$ cat config.mk
export PLATFORM = asap7
export DESIGN_NAME = data_mem_arbiter
export DESIGN_NICKNAME = d
export VERILOG_FILES = /design/src/rtl/data_mem_arbiter.sv
export SDC_FILE = /design/constraint.sdc
export NUM_CORES = 1
export LEC_CHECK = 0
export BUFFER_PORTS_ARGS = -buffer_cell BUFx2_ASAP7_75t_R
export CORE_MARGIN = 2
export CORE_UTILIZATION = 50
export CORNER = BC
export DETAILED_ROUTE_END_ITERATION = 10
export GPL_ROUTABILITY_DRIVEN = 0
export PLACE_DENSITY_LB_ADDON = 0.15
export SYNTH_ARGS = -nofsm -noshare
export SYNTH_HDL_FRONTEND = slang
export SYNTH_SLANG_ARGS = --single-unit
export TNS_END_PERCENT = 20
$ cat constraint.sdc
# times in ps, capacitances in fF
create_clock -name clk -period 230 [get_ports clk]
set_input_delay 23 -clock clk [delete_from_list [all_inputs] [get_ports clk]]
set_output_delay 23 -clock clk [all_outputs]
set_load 10 [all_outputs]
$ cat src/rtl/data_mem_arbiter.sv
// Two-requester arbiter for the shared data-memory / chip-select port.
// Define ARB_ROUND_ROBIN_EN for round-robin tie-break; otherwise port 0 wins ties.
module data_mem_arbiter #(
  parameter int DW       = 32,
  parameter int AW       = 32,
  parameter int READ_LAT = 1
) (
  input  logic          clk,
  input  logic          rst,
  input  logic          req0,
  input  logic          we0,
  input  logic [AW-1:0] addr0,
  input  logic [DW-1:0] wdata0,
  output logic          gnt0,
  output logic          rvalid0,
  output logic [DW-1:0] rdata0,
  output logic          stall0,
  input  logic          req1,
  input  logic          we1,
  input  logic [AW-1:0] addr1,
  input  logic [DW-1:0] wdata1,
  output logic          gnt1,
  output logic          rvalid1,
  output logic [DW-1:0] rdata1,
  output logic          stall1,
  output logic          mem_we,
  output logic          mem_re,
  output logic [AW-1:0] mem_addr,
  output logic [DW-1:0] mem_wdata,
  input  logic [DW-1:0] mem_rdata,
  output logic          busy
);

`ifdef ARB_ROUND_ROBIN_EN
  localparam bit RR_EN = 1'b1;
`else
  localparam bit RR_EN = 1'b0;
`endif
  localparam logic [3:0] LAT_INIT = 4'(READ_LAT);

  typedef enum logic [1:0] {IDLE, BUSY, WAIT, RESP} state_t;

  state_t        state_reg;
  logic          last_grant_reg;
  logic          owner_reg;
  logic          cmd_we_reg;
  logic          pend0_reg;
  logic          pend1_reg;
  logic [3:0]    lat_cnt_reg;

  logic          win_valid;
  logic          win_sel;
  logic          win_we;
  logic [AW-1:0] win_addr;
  logic [DW-1:0] win_wdata;

  always_comb begin
    win_valid = req0 | req1;
    win_sel   = 1'b0;
    if (req0 && req1) begin
      win_sel = RR_EN ? ~last_grant_reg : 1'b0;
    end else if (req1) begin
      win_sel = 1'b1;
    end
    win_we    = win_sel ? we1    : we0;
    win_addr  = win_sel ? addr1  : addr0;
    win_wdata = win_sel ? wdata1 : wdata0;
  end

  // A port with a read in flight stays stalled until its response pulse.
  assign stall0 = (req0 && !gnt0 && !pend0_reg) || (pend0_reg && !rvalid0);
  assign stall1 = (req1 && !gnt1 && !pend1_reg) || (pend1_reg && !rvalid1);
  assign busy   = (state_reg != IDLE);

  always_ff @(posedge clk or negedge rst) begin
    if (!rst) begin
      state_reg      <= IDLE;
      last_grant_reg <= 1'b1;
      owner_reg      <= 1'b0;
      cmd_we_reg     <= 1'b0;
      pend0_reg      <= 1'b0;
      pend1_reg      <= 1'b0;
      lat_cnt_reg    <= '0;
      gnt0           <= 1'b0;
      gnt1           <= 1'b0;
      rvalid0        <= 1'b0;
      rvalid1        <= 1'b0;
      rdata0         <= '0;
      rdata1         <= '0;
      mem_we         <= 1'b0;
      mem_re         <= 1'b0;
      mem_addr       <= '0;
      mem_wdata      <= '0;
    end else begin
      gnt0    <= 1'b0;
      gnt1    <= 1'b0;
      rvalid0 <= 1'b0;
      rvalid1 <= 1'b0;
      mem_we  <= 1'b0;
      mem_re  <= 1'b0;
      if (rvalid0) pend0_reg <= 1'b0;
      if (rvalid1) pend1_reg <= 1'b0;

      case (state_reg)
        IDLE, RESP: begin
          if (win_valid) begin
            cmd_we_reg     <= win_we;
            mem_addr       <= win_addr;
            mem_wdata      <= win_wdata;
            last_grant_reg <= win_sel;
            owner_reg      <= win_sel;
            gnt0           <= ~win_sel;
            gnt1           <= win_sel;
            mem_we         <= win_we;
            mem_re         <= ~win_we;
            // Setting a new pending read overrides the clear from rvalid above.
            if (!win_we) begin
              if (win_sel) pend1_reg <= 1'b1;
              else         pend0_reg <= 1'b1;
            end
            state_reg <= BUSY;
          end else begin
            state_reg <= IDLE;
          end
        end
        BUSY: begin
          if (cmd_we_reg) begin
            state_reg <= IDLE;
          end else begin
            lat_cnt_reg <= LAT_INIT;
            state_reg   <= WAIT;
          end
        end
        WAIT: begin
          lat_cnt_reg <= lat_cnt_reg - 4'd1;
          if (lat_cnt_reg == 4'd1) begin
            if (owner_reg) begin
              rdata1  <= mem_rdata;
              rvalid1 <= 1'b1;
            end else begin
              rdata0  <= mem_rdata;
              rvalid0 <= 1'b1;
            end
            state_reg <= RESP;
          end
        end
        default: state_reg <= IDLE;
      endcase
    end
  end

endmodule

Yosys cells after proc, flatten, opt, wreduce, memory -nomap -nowiden --
Cells that the tools add are included.
Word-level totals: bits in writable memories 0, bits in registers 144, ROM bits 0, input bits 166, bits in latches 0, output and inout port bits 137, memories 0
Operators by class: magnitude comparators 0, bitwise logic cells 4, equal/unequal tests 6, divide/modulo/power cells 0, add/subtract/negate cells 1, reductions and logical operators 23, multiplexer cells 35, multiply operators 0, shift-type cells 0
Operators with widths (number):
- $mux 32 | 2
- $mux 1 | 28
- $pmux 4 s2 | 1
- $logic_and 1x1->1 | 7
- $logic_not 1->1 | 6
- $pmux 2 s3 | 1
- $reduce_and 3->1 | 2
- $eq 2x2->1 const B | 2
- $eq 4x1->1 const B | 1
- $mux 2 | 2
- $mux 4 | 1
- $ne 2x2->1 const B | 2
- $reduce_and 2->1 | 2
- $reduce_bool 2->1 | 2
- $sub 4x1->4 const B | 1
- $not 1->1 | 3
- $eq 2x1->1 const B | 1
- $logic_not 2->1 | 1
- $logic_or 1x1->1 | 2
- $reduce_or 2->1 | 1
- $or 1x1->1 | 1

Longest topological paths before layout --
Gate-level depths: netlist (run 1).
depth after elaboration 6, gate-level depth with buffers 7, mapped depth without buffers 4

Least setup slack after synthesis (run 1) --
OpenSTA, ideal clock, no wires.
path type reg2reg, start reg state_reg[0], end reg mem_addr[0], required time 215.3 ps, arrival 167.4 ps, clock period less this slack 182.0 ps, library setup time 14.7 ps, path slack 48.0 ps, cell stages (with the launch flop) 8, path through DFFASRHQNx1 BUFx3 XNOR2x2 OAI21x1 BUFx3 BUFx6f NAND2x1 OA21x2
Between the ends: longest elaborated chain between the ends 3, elaborated cells between the ends (all ways) 4, classes of those cells eq/ne: 1; reduce/logical: 3
Ends and longest elaborated chain:
- start, declared | line 43 | state_t state_reg;
- start signal, assigned | line 77 | state_reg <= IDLE;
- start signal, assigned | line 121 | state_reg <= BUSY;
- start signal, assigned | line 123 | state_reg <= IDLE;
- $eq 2x2->1 / $logic_not 2->1 (equally long branches) | line 104 | case (state_reg)
- $reduce_or 2->1 (*) | line 104
- $reduce_and 2->1 (no source line) (*)
- end signal, assigned | line 108 | mem_addr <= win_addr;
- end, declared | line 28 | output logic [AW-1:0] mem_addr,
Every way passes the cells marked *; elsewhere a longest branch is shown, timed or not. A chain may end at the register's enable or synchronous reset.

Final worst setup path (run 1) --
start reg state_reg[1], end reg mem_addr[30]
The elaborated chain is that of the path after synthesis.

==> results.toml, run 1 <==
[status]
outcome = "complete, no violations"

[sta]
post-route-period-util_pct = 90.3
slew_headroom_pct = 66.8
min_period_ps = 208
final-max-slew-violation-count = 0
finalClockSkew_ps = 3.51
worstMarginPinSlew_ps = 106
fin_setup_tns_ps = 0
rsz0062_at_grt = "no"
fmax_ghz = 4.81
final_hold_viol_count = 0
setup_violations = 0

[placement]
port_buffers = 302
place_area_um2 = 135
dp.cells = 1295
dpl.hpwl_um = 2160

[pwr]
p_int_w = 0.00387
total_power_w = 0.00750
ir_drop_mv = 14.4
seq_power_share_pct = 26.4
p_per_area_nw_per_um2 = 45700
power_frac_clock_pct = 12.6
power_leakage_nw = 81.0
switching_share_pct = 48.4
p_comb_share_pct = 61.0
power.switching_w = 0.00363

[floorplan]
coreArea_um2 = 207
initial_utilization_pct = 51.0
row_count = 53
ios = 303
fp.dieW_um = 18.5
dieArea_um2 = 344
die_h_um = 18.5

[critical_path]
cp-end-kind = "register"
r2r_cells = 6
cp.arrival_ps = 255
worst_ep_required_time_ps = 278
reg2reg_to = "mem_addr[30]$_DFFE_PN0P_"
rrSetupSlack_ps = 22
path_max_fanout = 28
cp-start-kind = "register"
timing.rr.start = "state_reg[1]$_DFFE_PN0P_"
criticalPathCategory = "reg -> reg"

[clock_tree]
clk_pin_slew_ps = 12
postCtsResizedCells = 0
cts_setup_buffers = 0
tritoncts = "done"
clock_path_buffers = 2
cts_sinks = 144
holdBufCountCts = 268
cts_buffers = 17
insertion_delay_ps = 62
cts_root_buf = "BUFx4"
htree_levels = 4

[cells_and_area]
nets = 1682
layoutNonFillerInstCount = 1635
multi_input_area_um2 = 40.1
post-route-util_pct = 79.2
antenna_cells = 0
final_area_um2 = 164
seq_area_um2 = 54.6
drive_above_1_share_pct = 52.8
areaGrowthSynthToFinish_pct = 55.3
fill_cells = 949

[drt]
vias = 10300
first_pass_iters = 4
wire_per_inst_um = 2.03
drt-total-wl_um = 3320
drt_iter0_markers = 222
antenna_left = 0
viasPerCell = 6.27
drc = 0

[grt]
grt_max_degree = 55
overflow = 0
grt_use_total_pct = 10.9
grt_first_pass_wirelength_um = 4880
grt_pass1_vias = 9302

[min_path]
hold_path_end = "rdata1[4]$_DFFE_PN0P_"
hold_path_class = "in -> reg"
whs_path_depth = 4
worstHoldStart = "mem_rdata[4]"

[logic_synthesis]
ys_warn_count = 1
netlist_area_um2 = 106
syn_avg_cell_area_um2 = 0.136
ys_seq_area_share_pct = 51.7
ys_seq_elements = 144
ys_types = 25
synth_cells = 777

[job]
cap_violations = 0
[logic make-up (layout without fill, tap and decap cells)]
kind of cell / count (synthesis) / after routing / share of synthesized area, %
AO/OA/AOI/OAI: 240 / 240 / 22.0
XOR/XNOR: 2 / 2 / 0.304
other: 1 / 144 / 0.0414
flip-flops: 144 / 144 / 51.7
AND/OR/NAND/NOR: 187 / 187 / 15.6
buffers and inverters: 203 / 812 / 10.4
[placed cells by master (no fill, tap or decap), types with 9 or more instances in the layout]
cell type    count
BUFx2          609
DFFASRHQNx1    144
TIEHIx1        144
INVx1          142
OA21x2         130
AO21x1         101
NAND2x1         74
AND3x1          71
OR3x1           33
BUFx3           19
BUFx10          16
BUFx6f           9
[cell usage after synthesis (all sizes together)]
master       n  area share [%]
AND2         2            0.17
AND3        71             5.9
AND4         3            0.29
AO21       101             8.4
AO22         1            0.12
AO32         1            0.11
AOI21        1            0.11
BUF         60             4.4
DFFASRHQN  144              52
INV        143             5.9
NAND2       74             6.1
NOR2         2            0.22
OA21       130              13
OA211        2            0.22
OA22         1            0.14
OAI21        2            0.22
OAI22        1            0.14
OR3         33             2.7
OR5          2            0.22
TIEHI        1           0.041
XNOR2        2            0.30
[power groups by stage]
stage / clock network (W) / logic, W / registers [W]
floorplan: 0 / 0.00353 / 0.00195
global placement: 0 / 0.00427 / 0.00199
detailed placement: 0 / 0.00430 / 0.00200
CTS: 0.000955 / 0.00454 / 0.00198
global route: 0.000989 / 0.00471 / 0.00201
finish: 0.000947 / 0.00457 / 0.00198
[layer usage]
layer / wire length, µm / up-vias / part of all wire, % / global-route usage [%]
M7: 0 / - / 0 / 0
M6: 0 / 0 / 0 / 0
M5: 164 / 0 / 4.9 / 3.42
M4: 541 / 174 / 16 / 6.43
M3: 1610 / 932 / 49 / 22.1
M2: 1000 / 5316 / 30 / 21.8
M1: - / 3835 / - / -
[layout make-up]
cell class,count,share of cell area [%]
tie,144,3.84
multi-input combinational,429,24.4
inverter,143,3.82
clock inverter,13,1.61
clock buffer,19,2.30
tap,106,1.88
timing repair buffer,637,28.9
sequential,144,33.3
[worst max path at each step]
stage          cells past startpoint                startpoint                        to
2_1_floorplan                      7  state_reg[0]$_DFFE_PN0P_   mem_addr[0]$_DFFE_PN0P_
3_3_place_gp                       6  state_reg[1]$_DFFE_PN0P_  mem_addr[29]$_DFFE_PN0P_
3_5_place_dp                       6  state_reg[1]$_DFFE_PN0P_  mem_addr[30]$_DFFE_PN0P_
4_1_cts                            6  state_reg[1]$_DFFE_PN0P_  mem_addr[22]$_DFFE_PN0P_
5_1_grt                            6  state_reg[1]$_DFFE_PN0P_    rdata0[20]$_DFFE_PN0P_
6_report                           6  state_reg[1]$_DFFE_PN0P_  mem_addr[30]$_DFFE_PN0P_
[critical path, cell delays in order, from the launching register on]
cell and delay (ps):
DFFASRHQNx1 61, XNOR2x2 34, OAI21x1 14, BUFx6f 21, BUFx6f 24, NAND2x1 13, OA21x2 17
[per-stage QoR]
step	worst slack [ps]	hold slack, ps
floorplan	48.0	6.10
global placement	33.6	35.4
global route	20.5	0.0247
detailed placement	31.8	34.7
finish	22.2	3.23
CTS	30.4	-11.9
(Power assumes the default switching activity.)
==> run 2, diff against run 1 <==
--- a/config.mk
+++ b/config.mk
@@ -6,7 +6,6 @@
 export NUM_CORES = 1
 export LEC_CHECK = 0
 export BUFFER_PORTS_ARGS = -buffer_cell BUFx2_ASAP7_75t_R
-export CORE_MARGIN = 2
 export CORE_UTILIZATION = 50
 export CORNER = BC
 export DETAILED_ROUTE_END_ITERATION = 10
==> results.toml, run 2 (synthesized netlist as in run 1, its figures left out) <==
[clock_tree]
insertion_delay_ps = 61
cts_sinks = 144
postCtsResizedCells = 0
clock_path_buffers = 2
cts_root_buf = "BUFx4"
tritoncts = "done"
htree_levels = 4
cts_setup_buffers = 0
holdBufCountCts = 263
cts_buffers = 17
clk_pin_slew_ps = 14

[sta]
fmax_ghz = 4.82
worstMarginPinSlew_ps = 162
fin_setup_tns_ps = 0
finalClockSkew_ps = 3.20
final_hold_viol_count = 0
setup_violations = 0
min_period_ps = 207
rsz0062_at_grt = "no"
post-route-period-util_pct = 90.2
slew_headroom_pct = 49.5
final-max-slew-violation-count = 0

[cells_and_area]
final_common_cell = "BUFx2"
final_area_um2 = 160
antenna_cells = 0
areaGrowthSynthToFinish_pct = 51.7
final_cell_mix = "570 x BUFx2, 144 x DFFASRHQNx1, 144 x TIEHIx1"
seq_area_um2 = 54.6
nets = 1645
fill_cells = 1009
multi_input_area_um2 = 40.1
drive_above_1_share_pct = 51.7

[grt]
grt_pass1_vias = 9638
grt_max_degree = 52
overflow = 0
grt_first_pass_wirelength_um = 4680
grt_use_total_pct = 12.9

[drt]
antenna_left = 0
vias = 9941
first_pass_iters = 4
dr_wl_m4_um = 392
drt_iter0_markers = 246
drt-total-wl_um = 2910
drc = 0
drt-m2-wl_um = 909
viasPerCell = 6.22
wl_m3_um = 1420
wire_per_inst_um = 1.82

[floorplan]
initial_utilization_pct = 51.0
row_count = 53
fp.dieW_um = 16.5
dieArea_um2 = 273
die_h_um = 16.5
ios = 303
coreArea_um2 = 207

[critical_path]
criticalPathCategory = "reg -> reg"
worstPathCellList = "INVx1 -> AND3x1 -> BUFx6f -> AO21x1 -> OA21x2 -> BUFx2"
rrSetupSlack_ps = 23
path_max_fanout = 17
cp-start-kind = "register"
cpMaxStageDelayCell = "DFFASRHQNx1"
reg2reg_to = "rdata0[3]$_DFFE_PN0P_"
cp-end-kind = "register"
cp.arrival_ps = 254
worst_ep_required_time_ps = 277
slowest_delay_ps = 53
timing.rr.start = "lat_cnt_reg[0]$_DFFE_PN0P_"
r2r_cells = 6
critPathLaunch = "lat_cnt_reg[0]$_DFFE_PN0P_"

[status]
outcome = "complete, no violations"

[min_path]
worstHoldStart = "mem_rdata[30]"
hold_path_end = "rdata1[30]$_DFFE_PN0P_"
whs_path_depth = 4
hold_path_class = "in -> reg"

[pwr]
p_per_area_nw_per_um2 = 46200
power_leakage_nw = 79.3
ir_drop_mv = 14.1

[placement]
dpl.hpwl_um = 1930
place_area_um2 = 136
port_buffers = 302

[job]
cap_violations = 0
## run 2: layout make-up
class,count,share of cell area [%]
Tie cell,144,3.93
Clock inverter,13,0.901
Tap cell,106,1.93
Clock buffer,19,2.26
Timing Repair Buffer,600,28.0
Multi-Input combinational cell,429,25.0
Inverter,143,3.91
Sequential cell,144,34.1
## run 2: per-layer routing
metal  vias up  global-route usage (%)
M1        3761                       -
M7           -                       0
M6           0                       0
M5           2                    5.49
M3         849                    26.4
M4         187                    5.16
M2        5142                    26.7
## run 2: worst max-delay path, delay by kind of cell, from the launching register on
kind                   cells  cell delay, ps
AOI/OAI and AO/OA          2              33
buffers and inverters      3              58
DFF                        1              53
and+or+nand+nor            1              43
## run 2: worst max path at each step
stage	endpoint	cells after the start	slack, ps
final	rdata0[3]$_DFFE_PN0P_	6	23
after global routing	rdata0[26]$_DFFE_PN0P_	6	20
after CTS	rdata0[3]$_DFFE_PN0P_	6	27
after detailed placement	rdata1[11]$_DFFE_PN0P_	5	35
after global placement	rdata1[9]$_DFFE_PN0P_	5	38
after floorplan	mem_addr[0]$_DFFE_PN0P_	7	48
## run 2: stage by stage
step                      instances  worst slack, ps  total power (W)  utilization (%)  hold WS (ps)
after detailed placement       1298             35.3          0.00630             65.5          40.7
after global placement         1298             38.2          0.00627             65.5          40.6
final                          1598             22.6          0.00741             77.4          1.94
after floorplan                 920             48.0          0.00548                -          6.10
after CTS                      1593             26.6          0.00741             77.2        0.0114
after global routing           1598             19.7          0.00760             77.4        0.0195
## run 2: report_power, final
| group | internal (W) | switching, W |
|---|---|---|
| Combinational | 0.00166 | 0.00289 |
| Clock | 0.000473 | 0.000419 |
| Sequential | 0.00170 | 0.000265 |
==> run 3, diff against run 2 <==
==> constraint.sdc (replaced) <==
# times in ps, capacitances in fF
create_clock -name clk -period 230 [get_ports clk]
set_input_delay 34.5 -clock clk [delete_from_list [all_inputs] [get_ports clk]]
set_output_delay 34.5 -clock clk [all_outputs]
set_load 10 [all_outputs]
==> results.toml, run 3 (synthesized netlist as in run 1, its figures left out) <==
[status]
outcome = "finished, violations left"
failed_checks = "negative setup slack"

[job]
cap_violations = 0

[pwr]
switching_share_pct = 48.3
p_comb_share_pct = 60.2
seq_power_share_pct = 27.2
power_leakage_nw = 74.0
p_per_area_nw_per_um2 = 48100
p_int_w = 0.00375
power.switching_w = 0.00351
power_frac_clock_pct = 12.6
ir_drop_mv = 16.3

[cells_and_area]
fill_cells = 1090
final_common_cell = "BUFx2"
drive_above_1_share_pct = 46.6
nets = 1504
areaGrowthSynthToFinish_pct = 43.0
final_cell_mix = "431 x BUFx2, 144 x DFFASRHQNx1, 144 x TIEHIx1"
layoutNonFillerInstCount = 1457
antenna_cells = 0

[clock_tree]
clock_path_buffers = 2
cts_root_buf = "BUFx4"
clk_pin_slew_ps = 13
cts_sinks = 144
tritoncts = "done"
insertion_delay_ps = 64
cts_buffers = 17
htree_levels = 4

[critical_path]
criticalPathCategory = "reg -> reg"
cp-end-kind = "register"
worst_ep_required_time_ps = 276
cp-start-kind = "register"
cp.arrival_ps = 285
r2r_cells = 5
path_max_fanout = 81

[placement]
place_ws_ps = 21.7
port_buffers = 302
dp.cells = 1292
dpl.hpwl_um = 1870

[floorplan]
coreArea_um2 = 207
initial_utilization_pct = 51.0
fp.dieW_um = 16.5
ios = 303
die_h_um = 16.5
dieArea_um2 = 273
row_count = 53

[drt]
antenna_left = 0
drt-total-wl_um = 2680
drt-m2-wl_um = 908
wl_m3_um = 1280
drt_iter0_markers = 216
viasPerCell = 6.32
vias = 9213
drc = 0
first_pass_iters = 4
dr_wl_m4_um = 335
wire_per_inst_um = 1.84

[min_path]
hold_path_class = "in -> async"

[sta]
setup_violations = 18
final-max-slew-violation-count = 0
setup_ws_ps = -9.31
slew_headroom_pct = 53.7
rsz0062_at_grt = "no"
fmax_ghz = 4.18
final_hold_viol_count = 0
post-route-period-util_pct = 104
finalClockSkew_ps = 7.67
min_period_ps = 239
worstMarginPinSlew_ps = 148

[grt]
grt_pass1_vias = 8653
overflow = 0
grt_use_total_pct = 11.8
grt_max_degree = 82
grt_first_pass_wirelength_um = 4240
## run 3: power groups by stage
stage | Clock [W] | Combinational, W | Sequential, W
CTS | 0.000924 | 0.00434 | 0.00198
floorplan | 0 | 0.00353 | 0.00195
finish | 0.000919 | 0.00437 | 0.00197
global route | 0.000957 | 0.00449 | 0.00200
global placement | 0 | 0.00426 | 0.00199
detailed placement | 0 | 0.00428 | 0.00199
## run 3: worst paths after layout
path,slack (ps),start,end
min in group clk,3,wdata0[2],mem_wdata[2]$_DFFE_PN0P_
max in group asynchronous,151,rst,rdata1[23]$_DFFE_PN0P_
setup / recovery,-9,state_reg[1]$_DFFE_PN0P_,mem_wdata[5]$_DFFE_PN0P_
setup reg to reg,-9,state_reg[1]$_DFFE_PN0P_,mem_wdata[5]$_DFFE_PN0P_
hold / removal,0.8,rst,mem_addr[25]$_DFFE_PN0P_
hold reg to reg,48,mem_addr[7]$_DFFE_PN0P_,mem_addr[7]$_DFFE_PN0P_
## run 3: per-stage QoR
stage	utilization (%)	area (µm²)	hold WS, ps	power, W	setup TNS [ps]
after global routing	72.9	151	0.142	0.00744	0
after CTS	72.7	150	0.165	0.00724	0
after global placement	65.5	136	48.0	0.00625	0
after floorplan	-	112	17.6	0.00548	0
final	72.9	151	0.829	0.00726	-95.4
after detailed placement	65.5	136	47.8	0.00627	0
## run 3: cell type report
cell class / instances / area [µm²] / share of cell area (%)
Clock buffer: 20 / 3.85 / 2.55
Clock inverter: 12 / 1.79 / 1.19
Inverter: 143 / 6.27 / 4.15
Multi-Input combinational cell: 429 / 40.1 / 26.5
Sequential cell: 144 / 54.6 / 36.1
Tap cell: 106 / 3.09 / 2.05
Tie cell: 144 / 6.30 / 4.17
Timing Repair Buffer: 459 / 35.1 / 23.2
## run 3: metal layers
metal / share of wire, % / vias up / global-route usage, %
M5: 5.9 / 0 / 4.62
M3: 48 / 737 / 22.9
M2: 34 / 4815 / 25.6
M7: 0 / - / 0
M4: 12 / 182 / 5.14
M6: 0 / 0 / 0
M1: - / 3479 / -
## run 3: repair_timing
action                                  in CTS  in global routing
setup buffers                                0                  4
endpoints found under the hold margin      136                  3
gates resized for setup                      0                  0
hold buffers                               126                  3
endpoints found under the setup margin       0                  2
## run 3: worst max-delay path, cell delays in order, from the launching register on
cell	delay (ps)
DFFASRHQNx1	56
XNOR2x2	32
OAI21x1	18
BUFx24	27
NAND2x1	25
OA21x2	19
